`src/rtl/fetch_unit_pkg.sv`:
```
// Shared types and constants for the instruction fetch stage.
package fetch_unit_pkg;

    typedef enum logic {
        FETCH_ST = 1'b0,
        HALT_ST  = 1'b1
    } state_t;

    // All-zero word marks the end of the program.
    localparam logic [31:0] END_INSTR  = 32'h0;
    localparam int unsigned WORD_BYTES = 4;

endpackage

```
`src/rtl/fetch_unit_fifo.sv`:
```
// Show-ahead FIFO: head entry is visible on rdata whenever count is nonzero.
module fetch_fifo #(
    parameter int unsigned WIDTH = 44,
    parameter int unsigned DEPTH = 4
) (
    input  logic                   clk,
    input  logic                   rst_n,
    input  logic                   clear,
    input  logic                   push,
    input  logic [WIDTH-1:0]       wdata,
    input  logic                   pop,
    output logic [WIDTH-1:0]       rdata,
    output logic [$clog2(DEPTH):0] count
);
    localparam int unsigned AW = $clog2(DEPTH);
    localparam int unsigned CW = AW + 1;

    logic [WIDTH-1:0] mem [DEPTH];
    logic [AW-1:0]    wr_ptr;
    logic [AW-1:0]    rd_ptr;
    logic             do_push;
    logic             do_pop;

    assign do_pop  = pop && (count != '0);
    assign do_push = push && ((count != CW'(DEPTH)) || do_pop);
    assign rdata   = mem[rd_ptr];

    // Pointers wrap naturally because DEPTH is a power of two.
    always_ff @(posedge clk or negedge rst_n) begin
        if (!rst_n) begin
            wr_ptr <= '0;
            rd_ptr <= '0;
            count  <= '0;
        end else if (clear) begin
            wr_ptr <= '0;
            rd_ptr <= '0;
            count  <= '0;
        end else begin
            if (do_push) wr_ptr <= wr_ptr + AW'(1);
            if (do_pop)  rd_ptr <= rd_ptr + AW'(1);
            count <= count + CW'(do_push) - CW'(do_pop);
        end
    end

    always_ff @(posedge clk or negedge rst_n) begin
        if (!rst_n) begin
            for (int unsigned i = 0; i < DEPTH; i++) mem[i] <= '0;
        end else if (do_push && !clear) begin
            mem[wr_ptr] <= wdata;
        end
    end

endmodule

```
`src/rtl/fetch_unit.sv`:
```
// Instruction fetch stage: owns the PC, issues word reads, queues returns for decode.
module fetch_unit
    import fetch_unit_pkg::*;
#(
    parameter int unsigned         PC_WIDTH    = 12,
    parameter int unsigned         INSTR_WIDTH = 32,
    parameter int unsigned         QUEUE_DEPTH = 4,
    parameter logic [PC_WIDTH-1:0] RESET_PC    = '0
) (
    input  logic                   clk,
    input  logic                   rst_n,
    output logic                   imem_req,
    output logic [PC_WIDTH-1:0]    imem_addr,
    input  logic [INSTR_WIDTH-1:0] imem_rdata,
    input  logic                   flush,
    input  logic [PC_WIDTH-1:0]    flush_pc,
    output logic                   valid_out,
    input  logic                   ready_in,
    output logic [PC_WIDTH-1:0]    pc_out,
    output logic [INSTR_WIDTH-1:0] instr_out,
    output logic                   done
);
    localparam int unsigned CW = $clog2(QUEUE_DEPTH) + 1;
    localparam int unsigned OW = CW + 1;
    localparam int unsigned EW = PC_WIDTH + INSTR_WIDTH;

    state_t              state;
    state_t              state_nx;
    logic [PC_WIDTH-1:0] pc;
    logic [PC_WIDTH-1:0] pc_nx;
    logic [PC_WIDTH-1:0] addr_q;
    logic [PC_WIDTH-1:0] addr_nx;
    logic [PC_WIDTH-1:0] ret_pc;
    logic [PC_WIDTH-1:0] redirect;
    logic                req_q;
    logic                req_nx;
    logic                inflight;
    logic                end_word;
    logic                halt_hit;
    logic                push;
    logic                pop;
    logic [CW-1:0]       count;
    logic [OW-1:0]       occ_nx;
    logic [EW-1:0]       head;

    assign end_word = (imem_rdata == INSTR_WIDTH'(END_INSTR));
    assign halt_hit = !flush && inflight && (state == FETCH_ST) && end_word;
    assign push     = !flush && inflight && (state == FETCH_ST) && !end_word;
    assign pop      = !flush && valid_out && ready_in;
    assign redirect = flush_pc & ~PC_WIDTH'(WORD_BYTES - 1);

    // A pending request is withdrawn when flushing or when the end word arrives.
    assign imem_req  = req_q && !flush && !halt_hit;
    assign imem_addr = addr_q;

    assign valid_out = (count != '0);
    assign done      = (state == HALT_ST) && (count == '0) && !inflight;
    assign pc_out    = head[EW-1:INSTR_WIDTH];
    assign instr_out = head[INSTR_WIDTH-1:0];

    // Occupancy after this edge, counting the word requested this cycle.
    assign occ_nx = OW'(count) + OW'(push) + OW'(imem_req) - OW'(pop);

    always_comb begin
        state_nx = state;
        req_nx   = 1'b0;
        addr_nx  = addr_q;
        pc_nx    = pc;
        if (flush) begin
            state_nx = FETCH_ST;
            req_nx   = 1'b1;
            addr_nx  = redirect;
            pc_nx    = redirect + PC_WIDTH'(WORD_BYTES);
        end else begin
            if (halt_hit) state_nx = HALT_ST;
            if ((state_nx == FETCH_ST) && (occ_nx < OW'(QUEUE_DEPTH))) begin
                req_nx  = 1'b1;
                addr_nx = pc;
                pc_nx   = pc + PC_WIDTH'(WORD_BYTES);
            end
        end
    end

    always_ff @(posedge clk or negedge rst_n) begin
        if (!rst_n) begin
            state    <= FETCH_ST;
            pc       <= RESET_PC;
            addr_q   <= RESET_PC;
            req_q    <= 1'b0;
            inflight <= 1'b0;
            ret_pc   <= '0;
        end else begin
            state    <= state_nx;
            pc       <= pc_nx;
            addr_q   <= addr_nx;
            req_q    <= req_nx;
            inflight <= imem_req;
            ret_pc   <= imem_addr;
        end
    end

    fetch_fifo #(
        .WIDTH (EW),
        .DEPTH (QUEUE_DEPTH)
    ) u_fifo (
        .clk   (clk),
        .rst_n (rst_n),
        .clear (flush),
        .push  (push),
        .wdata ({ret_pc, imem_rdata}),
        .pop   (pop),
        .rdata (head),
        .count (count)
    );

endmodule

```
`config.mk`:
```
export PLATFORM = ihp-sg13g2
export DESIGN_NAME = fetch_unit
export DESIGN_NICKNAME = d
export VERILOG_FILES = /design/src/rtl/fetch_unit_pkg.sv /design/src/rtl/fetch_unit_fifo.sv /design/src/rtl/fetch_unit.sv
export SDC_FILE = /design/constraint.sdc
export NUM_CORES = 1
export LEC_CHECK = 0
export ABC_AREA = 1
export ABC_CLOCK_PERIOD_IN_PS = 3000
export BUFFER_PORTS_ARGS = -buffer_cell sg13g2_buf_4
export CORE_MARGIN = 30
export CORE_UTILIZATION = 30
export CTS_CLUSTER_SIZE = 5
export DETAILED_ROUTE_END_ITERATION = 12
export GPL_ROUTABILITY_DRIVEN = 1
export PLACE_DENSITY = 0.55
export SLEW_MARGIN = 20
export SYNTH_ARGS = -nofsm -noshare
export SYNTH_HDL_FRONTEND = slang
export SYNTH_SLANG_ARGS = --single-unit
```
`constraint.sdc`:
```
create_clock -name clk -period 3 [get_ports clk]
set_clock_uncertainty 0.05 [all_clocks]
set_input_delay 0.3 -clock clk [delete_from_list [all_inputs] [get_ports clk]]
set_output_delay 0.3 -clock clk [all_outputs]
set_load 0.03 [all_outputs]
```
==> After elaboration in Yosys (flattened, before gate mapping) <==
Cells that the tools add are included.
{ "op_classes": {"muxes": 20, "n_lt_le_gt_ge": 4, "addsub": 9, "n_bitwise": 4, "n_eq_ne": 1, "n_reduce_logical": 26} }
{ "ops": {"columns": ["op", "n"], "rows": [
  ["$bwmux 176", 1],
  ["$mux 44", 3],
  ["$bmux 44 s2", 1],
  ["$demux 44 s2", 1],
  ["$mux 12", 4],
  ["$logic_not 32->1", 1],
  ["$add 12x3->12 const B", 2],
  ["$logic_and 1x1->1", 15],
  ["$mux 2", 4],
  ["$ge 3x3->1 const B", 2],
  ["$not 2->3", 2],
  ["$reduce_bool 2->1", 3],
  ["$mux 1", 5],
  ["$add 2x1->2 const B", 2],
  ["$add 3x1->4", 1],
  ["$add 4x1->4", 1],
  ["$logic_not 1->1", 4],
  ["$lt 4x3->1 const B", 1],
  ["$sub 4x1->4", 1],
  ["$add 3x1->3", 1],
  ["$logic_not 3->1", 1],
  ["$lt 3x1->1 const B", 1],
  ["$mux 3", 1],
  ["$ne 3x3->1 const B", 1],
  ["other kinds (4)", 5]
]} }
{ "totals": {"register_bits": 222, "word_cells": 77, "output_inout_bits": 59, "inputBits": 48} }

==> Depth between registers and ports, before layout <==
Gate-level depths: netlist of the first run.
{ "depth": {"depth_word": 12, "ltp_mapped": 18, "mapped_depth_nobuf": 16} }

==> Modules after synthesis <==
Synthesis of the first run repeated with hierarchy kept, for this count alone.
{ "unflattened": {"hier_cells": 1131, "hier_area_um2": 18514.3} }
{ "modules_own_cells": {"columns": ["mod", "instances", "area_each_um2", "cells_each", "seq_area_each_um2"], "rows": [
  ["fetch_fifo", 1, 15366.3, 914, 8965.0],
  ["fetch_unit", 1, 3148.0, 217, 1616.6]
]} }

==> Least setup slack after synthesis of the first run <==
Ideal clock, no wire load.
{ "synth_path": {"path_type": "input to register", "startpoint": "in imem_rdata[22]", "endpoint": "reg addr_q[10], in the netlist imem_addr[10]", "n_path_buf": 2, "cell_stages": 17, "required_time_ps": 2832, "setup_time_ps": 118, "setup_slack_ps": 1464, "t_arrival_ps": 1368, "cell_sequence": "nor2_2 nand2_2 nor2_2 nand2_2 nor2_2 nor2_2 nor2_2 xnor2_1 nand3_1 nand2_1 nand2_1 nand3_1 buf_4 nand2_2 buf_8 nand2_2 nand2_2"} }
{ "synth_between": {"elab_chain_cells": 9, "word_cells_on_any_way": 15, "cone_classes": "add/sub (3); order compare (1); mux (2); bitwise (1); reduce/logical (8)"} }
{ "synth_lines": {"columns": ["item", "line", "rtl"], "rows": [
  ["from (decl)", "fetch_unit.sv:14", "input logic [INSTR_WIDTH-1:0] imem_rdata,"],
  ["$logic_not 32->1 (*)", "fetch_unit.sv:46", "assign end_word = (imem_rdata == INSTR_WIDTH'(END_INSTR));"],
  ["$logic_not 1->1 / $logic_and 1x1->1 (equally long branches)", "fetch_unit.sv:48, fetch_unit.sv:47", null],
  ["$logic_and 1x1->1 / $logic_not 1->1 (equally long branches)", "fetch_unit.sv:48, fetch_unit.sv:53", null],
  ["$add 3x1->4 / $logic_and 1x1->1 (equally long branches)", "fetch_unit.sv:62, fetch_unit.sv:53", null],
  ["$add 4x1->4", "fetch_unit.sv:62", "assign occ_nx = OW'(count) + OW'(push) + OW'(imem_req) - OW'(pop);"],
  ["$sub 4x1->4", "fetch_unit.sv:62", null],
  ["$lt 4x3->1", "fetch_unit.sv:76", "if ((state_nx == FETCH_ST) && (occ_nx < OW'(QUEUE_DEPTH))) begin"],
  ["$logic_and 1x1->1 (*)", "fetch_unit.sv:76", null],
  ["$reduce_bool 2->1 (no source line) (*)", null, null],
  ["to (signal assigned)", "fetch_unit.sv:95", "addr_q <= addr_nx;"],
  ["to (decl)", "fetch_unit.sv:31", "logic [PC_WIDTH-1:0] addr_q;"]
]} }
Every way passes the cells marked *; elsewhere a longest branch is shown, timed or not. The select of a mux whose other input is x is not followed.
A chain may end at the register's enable or synchronous reset.

==> Final worst setup path of the first run <==
{ "layout_path": {"startpoint": "reg u_fifo.count[1]", "endpoint": "reg u_fifo.mem[152] (netlist name)"} }
{ "layout_between": {"elab_chain_cells": 7, "word_cells_on_any_way": 8, "cone_classes": "eq/ne (1); reduce/logical (7)"} }
{ "layout_lines": {"columns": ["item", "line", "rtl"], "rows": [
  ["from (decl)", "fetch_unit_fifo.sv:13", "output logic [$clog2(DEPTH):0] count"],
  ["from (signal assigned)", "fetch_unit_fifo.sv:41", "count <= count + CW'(do_push) - CW'(do_pop);"],
  ["$reduce_bool 3->1", "fetch_unit_fifo.sv:24, fetch_unit.sv:56", null],
  ["$logic_and 1x1->1 (2 in a row)", "fetch_unit.sv:49", "assign pop = !flush && valid_out && ready_in;"],
  ["$logic_and 1x1->1", "fetch_unit_fifo.sv:24", "assign do_pop = pop && (count != '0);"],
  ["$logic_or 1x1->1 (*)", "fetch_unit_fifo.sv:25", "assign do_push = push && ((count != CW'(DEPTH)) || do_pop);"],
  ["$logic_and 1x1->1 (*)", "fetch_unit_fifo.sv:25", null],
  ["$logic_and 1x1->1 (*)", "fetch_unit_fifo.sv:48", "end else if (do_push && !clear) begin"],
  ["to (signal, indexed assignment)", "fetch_unit_fifo.sv:49", "mem[wr_ptr] <= wdata;"],
  ["to (decl)", "fetch_unit_fifo.sv:18", "logic [WIDTH-1:0] mem [DEPTH];"]
]} }
Every way passes the cells marked *; elsewhere a longest branch is shown, timed or not.

==> impl.org, run 1 <==
** Synth
- Most used standard cells in the synthesized netlist :: sg13g2_nand2_1 (275), sg13g2_dfrbpq_1 (208), sg13g2_o21ai_1 (172)
- Simple logic cell fraction of the synthesized area :: 0.197
- Most common cell in the synthesized netlist :: sg13g2_nand2_1
- Share of cell area taken by muxes after synthesis :: 0.00202
- Yosys reg bits :: 208
- Cells after Synth :: between 1k and 1.5k
- The compound-cell area share of the yosys netlist came to 0.158.
- Top_reg_cell synth :: sg13g2_dfrbpq_1
- A synthesized cell averages 16.1 um^2.
- Of the total synthesized cell area, the portion taken by XOR and XNOR cells is 0.00890.
- The share of synthesized area in the top cell type comes to 0.568.
- Synth cell types :: 27
- Total number of yosys warnings :: 1
- The share of the Yosys chip area taken by registers is 0.568.
- Main combinational cell family by area after synthesis :: simple AND/OR/NAND/NOR gates
- Post-synthesis cell type with the largest combined area :: sg13g2_dfrbpq_1
- Largest cells by area after synthesis :: sg13g2_dfrbpq_1 (57%), sg13g2_nand2_1 (11%), sg13g2_o21ai_1 (8.7%)
- Combined area of all synthesized cells :: 17,900 um^2

** Min path
- The worst hold path terminates at u_fifo.mem[54].
- The worst hold path was traced through 3 stages.
- The path class of the tightest hold or removal check is in -> reg.
- Hold_sp :: imem_rdata[10]

** Power
- In this run the static leakage power is roughly 2500 nW.
- PnR Total Power :: 11.8 mW
- Across the VDD grid, the largest voltage drop is 10.5 mV.
- Dividing total power by cell area gives a power density of 533 nW/um^2.

** Drt
- Number of vias per cell after detailed routing :: between 6 and 7
- The routed design has 37.9 mm of wire.
- The first TritonRoute pass finished after 4 iterations.
- Once detail routing completed, the nets flagged for antenna violations numbered 0.
- DRC viols :: 0
- Starting DRT DRC Count :: around 350
- Via count of the routed design :: approximately 8k
- Per-cell routed wire length :: around 29 um

** STA
- Across all hold checks on the routed design, the worst slack comes to 0.147 ns.
- For the pin with the worst max-slew slack, the measured transition is 0.468 ns.
- Max-slew headroom at the worst pin :: 0.814
- Total count of max-transition violations in the final report :: 0
- Setup repair after global routing left no endpoint under its margin.
- The clock period could shrink to about 2.1 ns.
- Number of failing hold endpoints at the final stage :: 0
- The number of max-fanout violations in the final report is 0.
- Once routing completed, OpenROAD measured the worst setup slack at roughly 0.86 ns.
- Max Clock Freq :: 0.468 GHz
- Dividing the final minimum period by the clock period gives 0.712.
- Setup violations remaining at the end of the flow were counted as 0.
- Setup total negative slack on the finished layout was measured at 0 ns.

** Clock tree
- CTS built an H-tree with a depth of 3.
- The tree is rooted in a sg13g2_buf_8.
- Number of buffers created by CTS :: 51
- The longest clock path from root to sink contains 3 buffers.
- The clock reaches the later pin of the worst-skew pair after between 0.3 and 0.4 ns.
- Number of clock sinks seen by CTS :: 208
- CTS tree :: done
- Clock-pin slew was measured on the worst setup and hold paths at around 0.02 ns.
- Hold repair after CTS inserted 0 buffers.
- In this run the post-CTS setup repair buffer count came out at 0.
- Post-CTS repair changed the size of 0 cells.

** Layout
- In the final layout, the multi-input gates occupy 6560 um^2.
- 0 antenna diodes ended up in the layout.
- After the last flow step, the layout net total stands at 1,370.
- Summing all flip-flop and latch instances after layout gives 10,200 um^2.
- The finished layout holds 1,327 standard cells, fillers aside.
- Relative to the synthesized area, the layout overhead comes to 22.9%.
- Fill cells :: 3,743
- Share of cells above drive strength 1 :: 0.183

** Worst setup path
- Classification of the worst setup path :: reg -> reg
- For flop-to-flop paths, the worst setup slack is 0.86 ns.
- Maximum net fanout on the critical path :: 8
- The worst register-to-register path begins at u_fifo.count[1].
- Startpoint type of the worst setup path :: flip-flop
- For the worst flop-to-flop path, the logic depth is 12.
- Reg2Reg Capture Point :: u_fifo.mem[152]
- The worst setup path is captured at a flip-flop.
- Required time reported for the critical path endpoint :: 3.12 ns
- STA puts the critical path data arrival time at 2.25 ns.

** Die
- Die width :: 305 um
- Tap insertion was completed with 0 tapcells.
- Top Ports :: 107
- After floorplanning, the core was divided into 64 placement rows.
- Die area :: 92,700 um^2
- The die is 305 um tall.
- Area of the core :: 59,000 um^2
- Starting density of the core :: 0.304

** GRT
- Entering global routing, the biggest net connects 9 pins.
- The initial antenna violation count came to 0.
- Via count of the first global-routing pass :: around 8.6k
- Wire length of the first global-routing pass :: 59.1 mm
- Global route total overflow :: 0
- All-layer global routing usage :: 0.0538

** Placement
- Detailed placement ended at an HPWL of a little under 30 mm.
- Prior to clock tree synthesis, the placed netlist has a worst setup slack of about 0.67 ns.
- Number of I/O port buffers :: 100
- Once placement completed, the tool counted placed cells totaling 1,269.
- GP Congestion :: 0.503

** Run
- Number of max-capacitance violations reported :: 0

** Outcome
- The flow ran to the end, and the final reports show no timing, DRC or antenna violations.
## layout make-up
class / instances / share of cell area
clock buffers: 57 / 0.108
clock inverters: 1 / 0.000329
tie cells: 4 / 0.00132
repair buffers: 239 / 0.112
inverters: 71 / 0.0184
multi-input cells: 747 / 0.297
flip-flops and latches: 208 / 0.462
## routing by layer
layer,up-vias,GRT usage,routed length (um)
Metal1,4242,-,-
Metal2,3721,0.127,19600
Metal3,52,0.0919,17900
Metal4,0,0,358
Metal5,-,0,0
## placed cells by master (no fill, tap or decap), types with 2 or more instances in the layout
| cell | instances |
|---|---|
| sg13g2_nor3_2 | 2 |
| sg13g2_buf_1 | 135 |
| sg13g2_dfrbpq_1 | 208 |
| sg13g2_buf_16 | 48 |
| sg13g2_nor2_2 | 25 |
| sg13g2_buf_4 | 101 |
| sg13g2_a21oi_1 | 90 |
| sg13g2_nor3_1 | 6 |
| sg13g2_nand3_1 | 32 |
| sg13g2_nand2_1 | 275 |
| sg13g2_nand2_2 | 49 |
| sg13g2_xnor2_1 | 10 |
| sg13g2_nand2b_1 | 15 |
| sg13g2_o21ai_1 | 172 |
| sg13g2_nor2_1 | 18 |
| sg13g2_nor2b_1 | 5 |
| sg13g2_buf_8 | 9 |
| sg13g2_inv_1 | 67 |
| sg13g2_buf_2 | 3 |
| sg13g2_mux2_1 | 2 |
| sg13g2_tielo | 4 |
| sg13g2_a22oi_1 | 42 |
| sg13g2_inv_2 | 4 |
## where the power goes
part	switching, mW	total, mW	internal (mW)
sequential	0.331	5.46	5.13
clock	1.02	3.55	2.53
combinational	1.68	2.75	1.07
total	3.03	11.8	8.72
## how the worst max path moves through the flow
stage                     startpoint         endpoint  slack, ns  depth (start not counted)
floorplan             imem_rdata[22]    imem_addr[10]       1.46                         17
global placement      imem_rdata[19]     imem_addr[4]       0.65                         16
detailed placement    imem_rdata[19]     imem_addr[5]       0.67                         16
CTS                 u_fifo.rd_ptr[0]    instr_out[17]       0.83                          8
global route         u_fifo.count[1]  u_fifo.mem[152]       0.67                         12
finish               u_fifo.count[1]  u_fifo.mem[152]       0.86                         12
## registers in the layout (all words and copies together) (netlist names)
signal,count
u_fifo.mem,168
imem_addr,10
pc,10
ret_pc,10
u_fifo.count,3
u_fifo.rd_ptr,2
u_fifo.wr_ptr,2
inflight,1
req_q,1
state,1
## worst max-delay path, stage by stage (launching register included)
cell and delay (ns):
sg13g2_dfrbpq_1 0.23, sg13g2_nor2_2 0.07, sg13g2_nand2_2 0.05, sg13g2_nand2_2 0.09
sg13g2_nor2_2 0.12, sg13g2_inv_1 0.08, sg13g2_nand4_1 0.05, sg13g2_and2_1 0.18
sg13g2_nand3_1 0.44, sg13g2_buf_1 0.22, sg13g2_buf_2 0.14, sg13g2_buf_1 0.14
sg13g2_o21ai_1 0.13
## kinds of logic (layout without fill, tap and decap cells)
family          count (synthesis)  count (layout)
other cells                     1               4
mux                             2               2
buf+inv                       155             368
flops                         208             208
xor+xnor                       11              11
compound gates                304             304
simple gates                  430             430
## metrics by stage
stage          area, um^2  utilization
3_5_place_dp        19700        0.333
5_1_grt             22000        0.374
4_1_cts             22000        0.374
6_report            22000        0.374
2_1_floorplan       18000            -
3_3_place_gp        19700        0.333
Note: power is estimated with default switching activity, not from simulation.
==> run 2: changes to the inputs <==
ABC_CLOCK_PERIOD_IN_PS = 2200   (was 3000)
clock period = 2.2 ns   (was 3 ns; I/O delays follow)
==> impl.org, run 2 (same netlist as run 1, synthesis figures left out) <==
** Outcome
- Run status :: complete, no violations

** Worst setup path
- In this run the critical register-to-register path is launched from u_fifo.count[1].
- Flop2flop setup slack :: 0.35 ns
- Classification of the worst setup path :: reg -> out
- Maximum net fanout on the critical path :: 8
- Total number of cells along the worst setup path :: 7
- The signal on the critical path passes through buf_1, buf_1, buf_1, buf_1, a21oi_1, a22oi_1, buf_4.
- Largest stage delay on the critical path :: 0.25 ns
- For the worst setup path, the data required time is around 1.9 ns.
- Among cell families on the critical path, the largest total delay comes from buffers and inverters.
- Startpoint type of the worst setup path :: flip-flop
- Crit end category :: output port
- Among the stages of the critical path, the cell type that occurs most often is sg13g2_buf_1.
- FF-to-FF path depth :: 11
- Arrival @ worst endpoint :: ~1.7 ns
- Library cell contributing the largest single delay on the critical path :: sg13g2_dfrbpq_1
- The critical path contains buffers and inverters numbering 5 combined.
- The endpoint identified for the worst register-to-register timing path is u_fifo.mem[134].

** Clock tree
- Clock tree synthesis found a total of between 200 and 250 sinks.
- Number of buffers created by CTS :: 51
- The H-tree was split into 3 levels.
- The number of hold buffers added after CTS was 0.
- Root buffer selected by CTS :: sg13g2_buf_8
- CTS tree :: done
- Worst-Skew Late Latency :: 0.31 ns
- Clock-pin slew was measured on the worst setup and hold paths at 0.02 ns.
- The longest clock path from root to sink contains 3 buffers.
- CTS resizes :: 0
- Once the clock tree was built, the setup fixing pass inserted 0 buffers.

** Layout
- Final cell utilization of the core :: 0.377
- Leaving out fill and tap cells, the most frequent cell in the layout is sg13g2_nand2_1.
- Area occupied by multi-input gates :: 6560 um^2
- Area overhead of the layout relative to synthesis :: 23.9%
- In the final layout, the share of cells above drive strength 1 is 0.196.
- Fill cells in the final layout number 3,717.
- Antenna diode count :: 0
- Across the whole layout, storage elements account for roughly 10,000 um^2.
- Largest Register :: u_fifo.mem
- Final #Nets :: 1,383
- Most frequent cells in the layout :: sg13g2_nand2_1 (275), sg13g2_dfrbpq_1 (208), sg13g2_o21ai_1 (172)
- Number of flip-flops in the largest register :: 168

** GRT
- Via count of the first global-routing pass :: slightly below 9k
- Pin count of the biggest net entering global routing :: 9
- For this run, global-route usage on Metal4 was measured as 0.
- Peak-usage layer in the global routing report :: Metal2
- Metal3 track demand over resource in global routing :: 0.0915
- Number of antenna violations at the first check in global routing :: 0
- Metal2 track utilization from global routing :: 0.126
- All-layer global routing usage :: 0.0535
- Global route total overflow :: 0
- The first global-routing pass estimated 58.9 mm of wire.

** Drt
- In this run the remaining antenna-violating nets after routing total 0.
- Detailed-route wire length :: 37.9 mm
- Starting DRT DRC Count :: 314
- Via count of the routed design :: 8,058
- After detailed routing, the average wire length per cell comes to 28.3 um.
- After detailed routing, the number of vias per cell comes to 6.01.
- Number of iterations in the first detailed-routing pass :: 4
- DRC viols :: 0

** Die
- Die height :: ~300 um
- From left edge to right edge, the die measures a little over 300 um.
- Area of the core :: 59,000 um^2
- Die area :: 92,700 um^2
- Row generation in the floorplan step produced 64 rows.
- Starting density of the core :: 0.304
- Number of tap cells added at floorplan :: 0
- Top Ports :: 107

** Min path
- Tightest Hold Check Type :: in -> reg
- The path with the worst hold slack has its endpoint at state.
- Number of stages on the worst hold path :: 2
- Hold_sp :: flush

** Power
- PnR Total Power :: 16.1 mW
- For this design the ratio of total power to cell area is 723 nW/um^2.
- Static Leakage :: 2450 nW
- Largest vdd supply drop :: 14.5 mV

** STA
- At the pin with the least slew margin, the transition time is 0.355 ns.
- Unrepaired setup endpoints after global routing :: false
- The max-slew violation count is 0.
- Max-slew headroom at the worst pin :: 0.859
- Setup total negative slack on the finished layout was measured at 0 ns.
- Post-layout min period :: between 1.5 and 2 ns
- Setup WS post-layout :: 0.277 ns
- The count of endpoints failing hold in the final timing report is 0.
- Worst-case hold slack :: 0.0578 ns
- Number of max-fanout violations in the final report :: 0
- Setup violations remaining at the end of the flow were counted as 0.
- Derived from the worst setup path, the maximum achievable clock frequency is 0.520 GHz.
- Share of the clock period used by the worst path :: 0.874

** Placement
- Post-place setup slack :: approximately 0.14 ns
- Number of I/O port buffers :: 100
- GP Congestion :: 0.504
- Once detailed placement completed, the half-perimeter wirelength came to between 20 and 30 mm.

** Run
- The tool flagged a number of max-cap violations equal to 0.
[run 2: cell type report]
type,count,share of cell area
clock buffer,57,0.108
clock inverter,1,0.000327
inverter,71,0.0182
multi-input combinational,747,0.295
sequential,208,0.459
tie,4,0.00131
timing repair buffer,252,0.119
[run 2: metrics by stage]
step | instance area [um^2] | cells
2_1_floorplan | 18000 | 1114
3_3_place_gp | 19800 | 1282
3_5_place_dp | 19800 | 1282
4_1_cts | 22200 | 1340
5_1_grt | 22200 | 1340
6_report | 22200 | 1340
[run 2: worst max path at each step]
| stage | start | to | slack, ns |
|---|---|---|---|
| finish | u_fifo.rd_ptr[0] | instr_out[19] | 0.28 |
| global route | u_fifo.rd_ptr[0] | instr_out[15] | 0.1 |
| CTS | u_fifo.rd_ptr[0] | instr_out[19] | 0.22 |
| detailed placement | imem_rdata[19] | pc[4] | 0.14 |
| global placement | imem_rdata[19] | pc[6] | 0.17 |
| floorplan | u_fifo.count[1] | imem_addr[10] | 0.73 |
[run 2: layer usage]
metal / part of all wire / wire, um
Metal2: 0.52 / 19800
Metal4: 0.0092 / 349
Metal3: 0.47 / 17700
Metal5: 0.000053 / 2
[run 2: where the power goes]
part           switching [mW]  internal [mW]
Clock                    1.39           3.44
Sequential              0.447           6.99
Combinational            2.30           1.49
==> run 3: changes to the inputs <==
ABC_CLOCK_PERIOD_IN_PS = 1740   (was 2200)
PLACE_DENSITY = 0.57   (was 0.55)
SETUP_SLACK_MARGIN = 0.1   (was default)
clock period = 1.74 ns   (was 2.2 ns; I/O delays follow)
==> impl.org, run 3 (same netlist as run 1, synthesis figures left out) <==
** Outcome
- The run finished with clean final reports.

** STA
- The count of endpoints failing hold in the final timing report is 0.
- Counting I/O delays and the setup requirement, the final critical path takes 1.53 ns.
- Setup violations remaining at the end of the flow were counted as 0.
- Setup repair after global routing could not meet its margin everywhere.
- Setup slack closes at about 0.21 ns.
- For the pin with the worst max-slew slack, the measured transition is 0.252 ns.
- Max Clock Freq :: 0.653 GHz
- Total count of max-transition violations in the final report :: 0
- Max-slew headroom at the worst pin :: 0.900
- Share of the clock period used by the worst path :: 0.880
- The number of max-fanout violations in the final report is 0.

** Clock tree
- Clock-pin slew was measured on the worst setup and hold paths at 0.02 ns.
- Root buffer selected by CTS :: sg13g2_buf_8
- TritonCTS built the clock tree.
- Number of clock sinks seen by CTS :: between 200 and 250
- Number of buffers created by CTS :: 51
- Deepest level of the CTS H-tree :: 3
- Worst-Skew Late Latency :: 0.31 ns
- The longest clock path from root to sink contains 3 buffers.

** Die
- The flow inserted 0 tap cells.
- The die covers 92,700 um^2.
- Area of the core :: 59,000 um^2
- In this run the core area contains 64 standard-cell rows.
- For this configuration, the core starts out at a cell density of 0.304.
- Measured along the x axis, the die boundary spans 305 um.
- Top Ports :: between 100 and 150
- From bottom edge to top edge, the die measures 305 um.

** Power
- Switching share of power :: 0.257
- Summed over all nets, the switching power comes to 5.31 mW.
- Of the total power, the clock network draws 0.296.
- Pwr per Cell Area :: 895 nW/um^2
- PnR Total Power :: 20.6 mW
- The share of total power dissipated in sequential elements is 0.458.
- Across the VDD grid, the largest voltage drop is 11.9 mV.
- The internal portion of the total power is roughly 15 mW.
- Logic gate share of total power :: 0.247
- For this design the static power due to leakage is 2410 nW.

** Drt
- For this run, design rule violations remaining after detail routing come to 0.
- Metal3 Routed Length :: 18.1 mm
- The first TritonRoute pass finished after 4 iterations.
- Dividing the detail-routed wire length by the instance count gives 27.9 um.
- Wire segments on Metal4 add up to 389 um in the final route.
- After detailed routing, the wire length on Metal2 is 20.0 mm.
- The final route contains 8,173 vias.
- Residual antenna-violating net count after detailed routing :: 0
- Highest Signal Layer :: Metal4
- Detailed-route wire length :: 38.5 mm
- After detailed routing, the number of vias per cell comes to approximately 5.9.
- Starting DRT DRC Count :: 322

** Layout
- Of the cells placed in the final design, the portion with a size suffix greater than 1 is 0.237.
- Number of flip-flops in the largest register :: 168
- More flip-flops sit in one register than any other, and that register is u_fifo.mem.
- The number of antenna diodes in the final layout is 0.
- In the final design database the tool counted 1,425 nets.
- Area overhead of the layout relative to synthesis :: 28.5%
- Leaving out fill and tap cells, the most frequent cell in the layout is sg13g2_nand2_1.
- The finished layout holds 1,382 standard cells, fillers aside.
- The library cells used most frequently in the layout, excluding fill and tap cells, are sg13g2_nand2_1 (275), sg13g2_dfrbpq_1 (204), sg13g2_o21ai_1 (172).

** Worst setup path
- The most critical setup path has its startpoint at u_fifo.count[0].
- STA classifies the critical path startpoint as a flip-flop.
- Required time reported for the critical path endpoint :: 1.88 ns
- STA classifies the critical path endpoint as a flip-flop.
- Arrival @ worst endpoint :: around 1.7 ns
- Library cell contributing the largest single delay on the critical path :: sg13g2_dfrbpq_2
- The critical path contains buffers and inverters numbering 4 combined.
- The worst setup path is of the reg -> reg kind.
- Along the worst path, the maximum fanout reaches 8.
- Beginning of the worst register-to-register path :: u_fifo.count[0]
- The signal on the critical path passes through inv_4, nand2_2, nand2_2, nor2_2, inv_1, nor2_2, xnor2_1, nand3_1, nand2_1, nand2_1, nand3_1, buf_4, buf_1, nand3_1, nand2_2.
- On the worst path, the slowest cell contributes a delay of 0.20 ns.
- Cell family with the largest share of critical-path delay :: simple AND/OR/NAND/NOR gates

** GRT
- The via count of the first global-routing pass was ~8.7k.
- Summed over all layers, the global routing overflow is 0.
- Number of antenna violations at the first check in global routing :: 0
- Pin count of the biggest net entering global routing :: 9
- The first global-routing pass estimated 59.9 mm of wire.
- Across every metal layer, demand over resource in global routing totals 0.0548.

** Placement
- Timing analysis after detailed placement gives a worst setup slack of -0.145 ns.
- GP Congestion :: 0.508
- DP Cell Count :: 1,310
- Detailed-placement wirelength estimate :: 29.2 mm
- Number of I/O port buffers :: 100

** Min path
- Hold_sp :: imem_rdata[6]
- The tightest min-delay check is of the in -> reg type.

** Run
- Number of max-capacitance violations reported :: 0
==> run 3: cell count changes in the layout (fill, tap and decap cells not counted) <==
cell / previous run / this run
sg13g2_and2_1: 1 / 0
sg13g2_and2_2: 0 / 1
sg13g2_buf_1: 129 / 110
sg13g2_buf_2: 19 / 39
sg13g2_buf_4: 101 / 121
sg13g2_buf_8: 12 / 30
sg13g2_dfrbpq_1: 208 / 204
sg13g2_dfrbpq_2: 0 / 4
sg13g2_dlygate4sd3_1: 0 / 3
sg13g2_inv_1: 67 / 65
sg13g2_inv_4: 0 / 2
sg13g2_nor3_1: 6 / 5
sg13g2_nor3_2: 2 / 3
==> run 3: path summary, 6_finish.rpt <==
path | slack (ns) | cells after the start | to
min | 0.06 | 3 | u_fifo.mem[94]
max | 0.21 | 15 | pc[9]
min reg2reg | 0.18 | 0 | ret_pc[4]
min in group asynchronous | 0.14 | 2 | u_fifo.mem[130]
max in group asynchronous | 1.02 | 4 | u_fifo.mem[37]
max reg2reg | 0.21 | 15 | pc[9]
==> run 3: final cells by class <==
class | instances | area, um^2
Tie cell | 4 | 29.0
Multi-Input combinational cell | 747 | 6560
Clock buffer | 57 | 2390
Inverter | 71 | 415
Fill cell | 3673 | 35900
Timing Repair Buffer | 294 | 3450
Clock inverter | 1 | 7.26
Sequential cell | 208 | 10200
==> run 3: timing repair <==
| item | 4_1_cts | 5_1_grt |
|---|---|---|
| resized for setup | 13 | 23 |
| endpoints found under the setup margin | 107 | 105 |
| pin swaps | 2 | 10 |
| setup buffers | 4 | 7 |
| hold buffers | 3 | 0 |
| endpoints found under the hold margin | 1 | 0 |
==> run 3: power by group through the flow <==
stage	registers, mW	logic (mW)	clock network, mW
5_1_grt	9.57	5.67	6.38
6_report	9.44	5.09	6.10
4_1_cts	9.45	5.11	6.18
2_1_floorplan	9.37	2.94	0
3_3_place_gp	9.47	4.98	0
3_5_place_dp	9.48	5.07	0
==> run 3: layer usage <==
layer	GRT usage	vias to the layer above
Metal5	0	-
Metal4	0	0
Metal3	0.0947	71
Metal2	0.128	3740
Metal1	-	4362
==> run 3: through the flow <==
step / instance area, um^2 / utilization / hold slack, ns / setup TNS, ns
3_5_place_dp: 20400 / 0.346 / 0.178 / -5.74
4_1_cts: 22900 / 0.388 / 0.0316 / 0
5_1_grt: 23100 / 0.391 / 0.0337 / 0
6_report: 23100 / 0.391 / 0.0607 / 0
3_3_place_gp: 20400 / 0.346 / 0.185 / -4.44
2_1_floorplan: 18000 / - / 0.218 / 0
==> run 3: worst reg2reg max path, stage by stage (launching register included) <==
cell	delay, ns
sg13g2_dfrbpq_2	0.20
sg13g2_inv_4	0.04
sg13g2_nand2_2	0.05
sg13g2_nand2_2	0.10
sg13g2_nor2_2	0.07
sg13g2_inv_1	0.06
sg13g2_nor2_2	0.07
sg13g2_xnor2_1	0.09
sg13g2_nand3_1	0.12
sg13g2_nand2_1	0.06
sg13g2_nand2_1	0.05
sg13g2_nand3_1	0.07
sg13g2_buf_4	0.14
sg13g2_buf_1	0.09
sg13g2_nand3_1	0.10
sg13g2_nand2_2	0.05
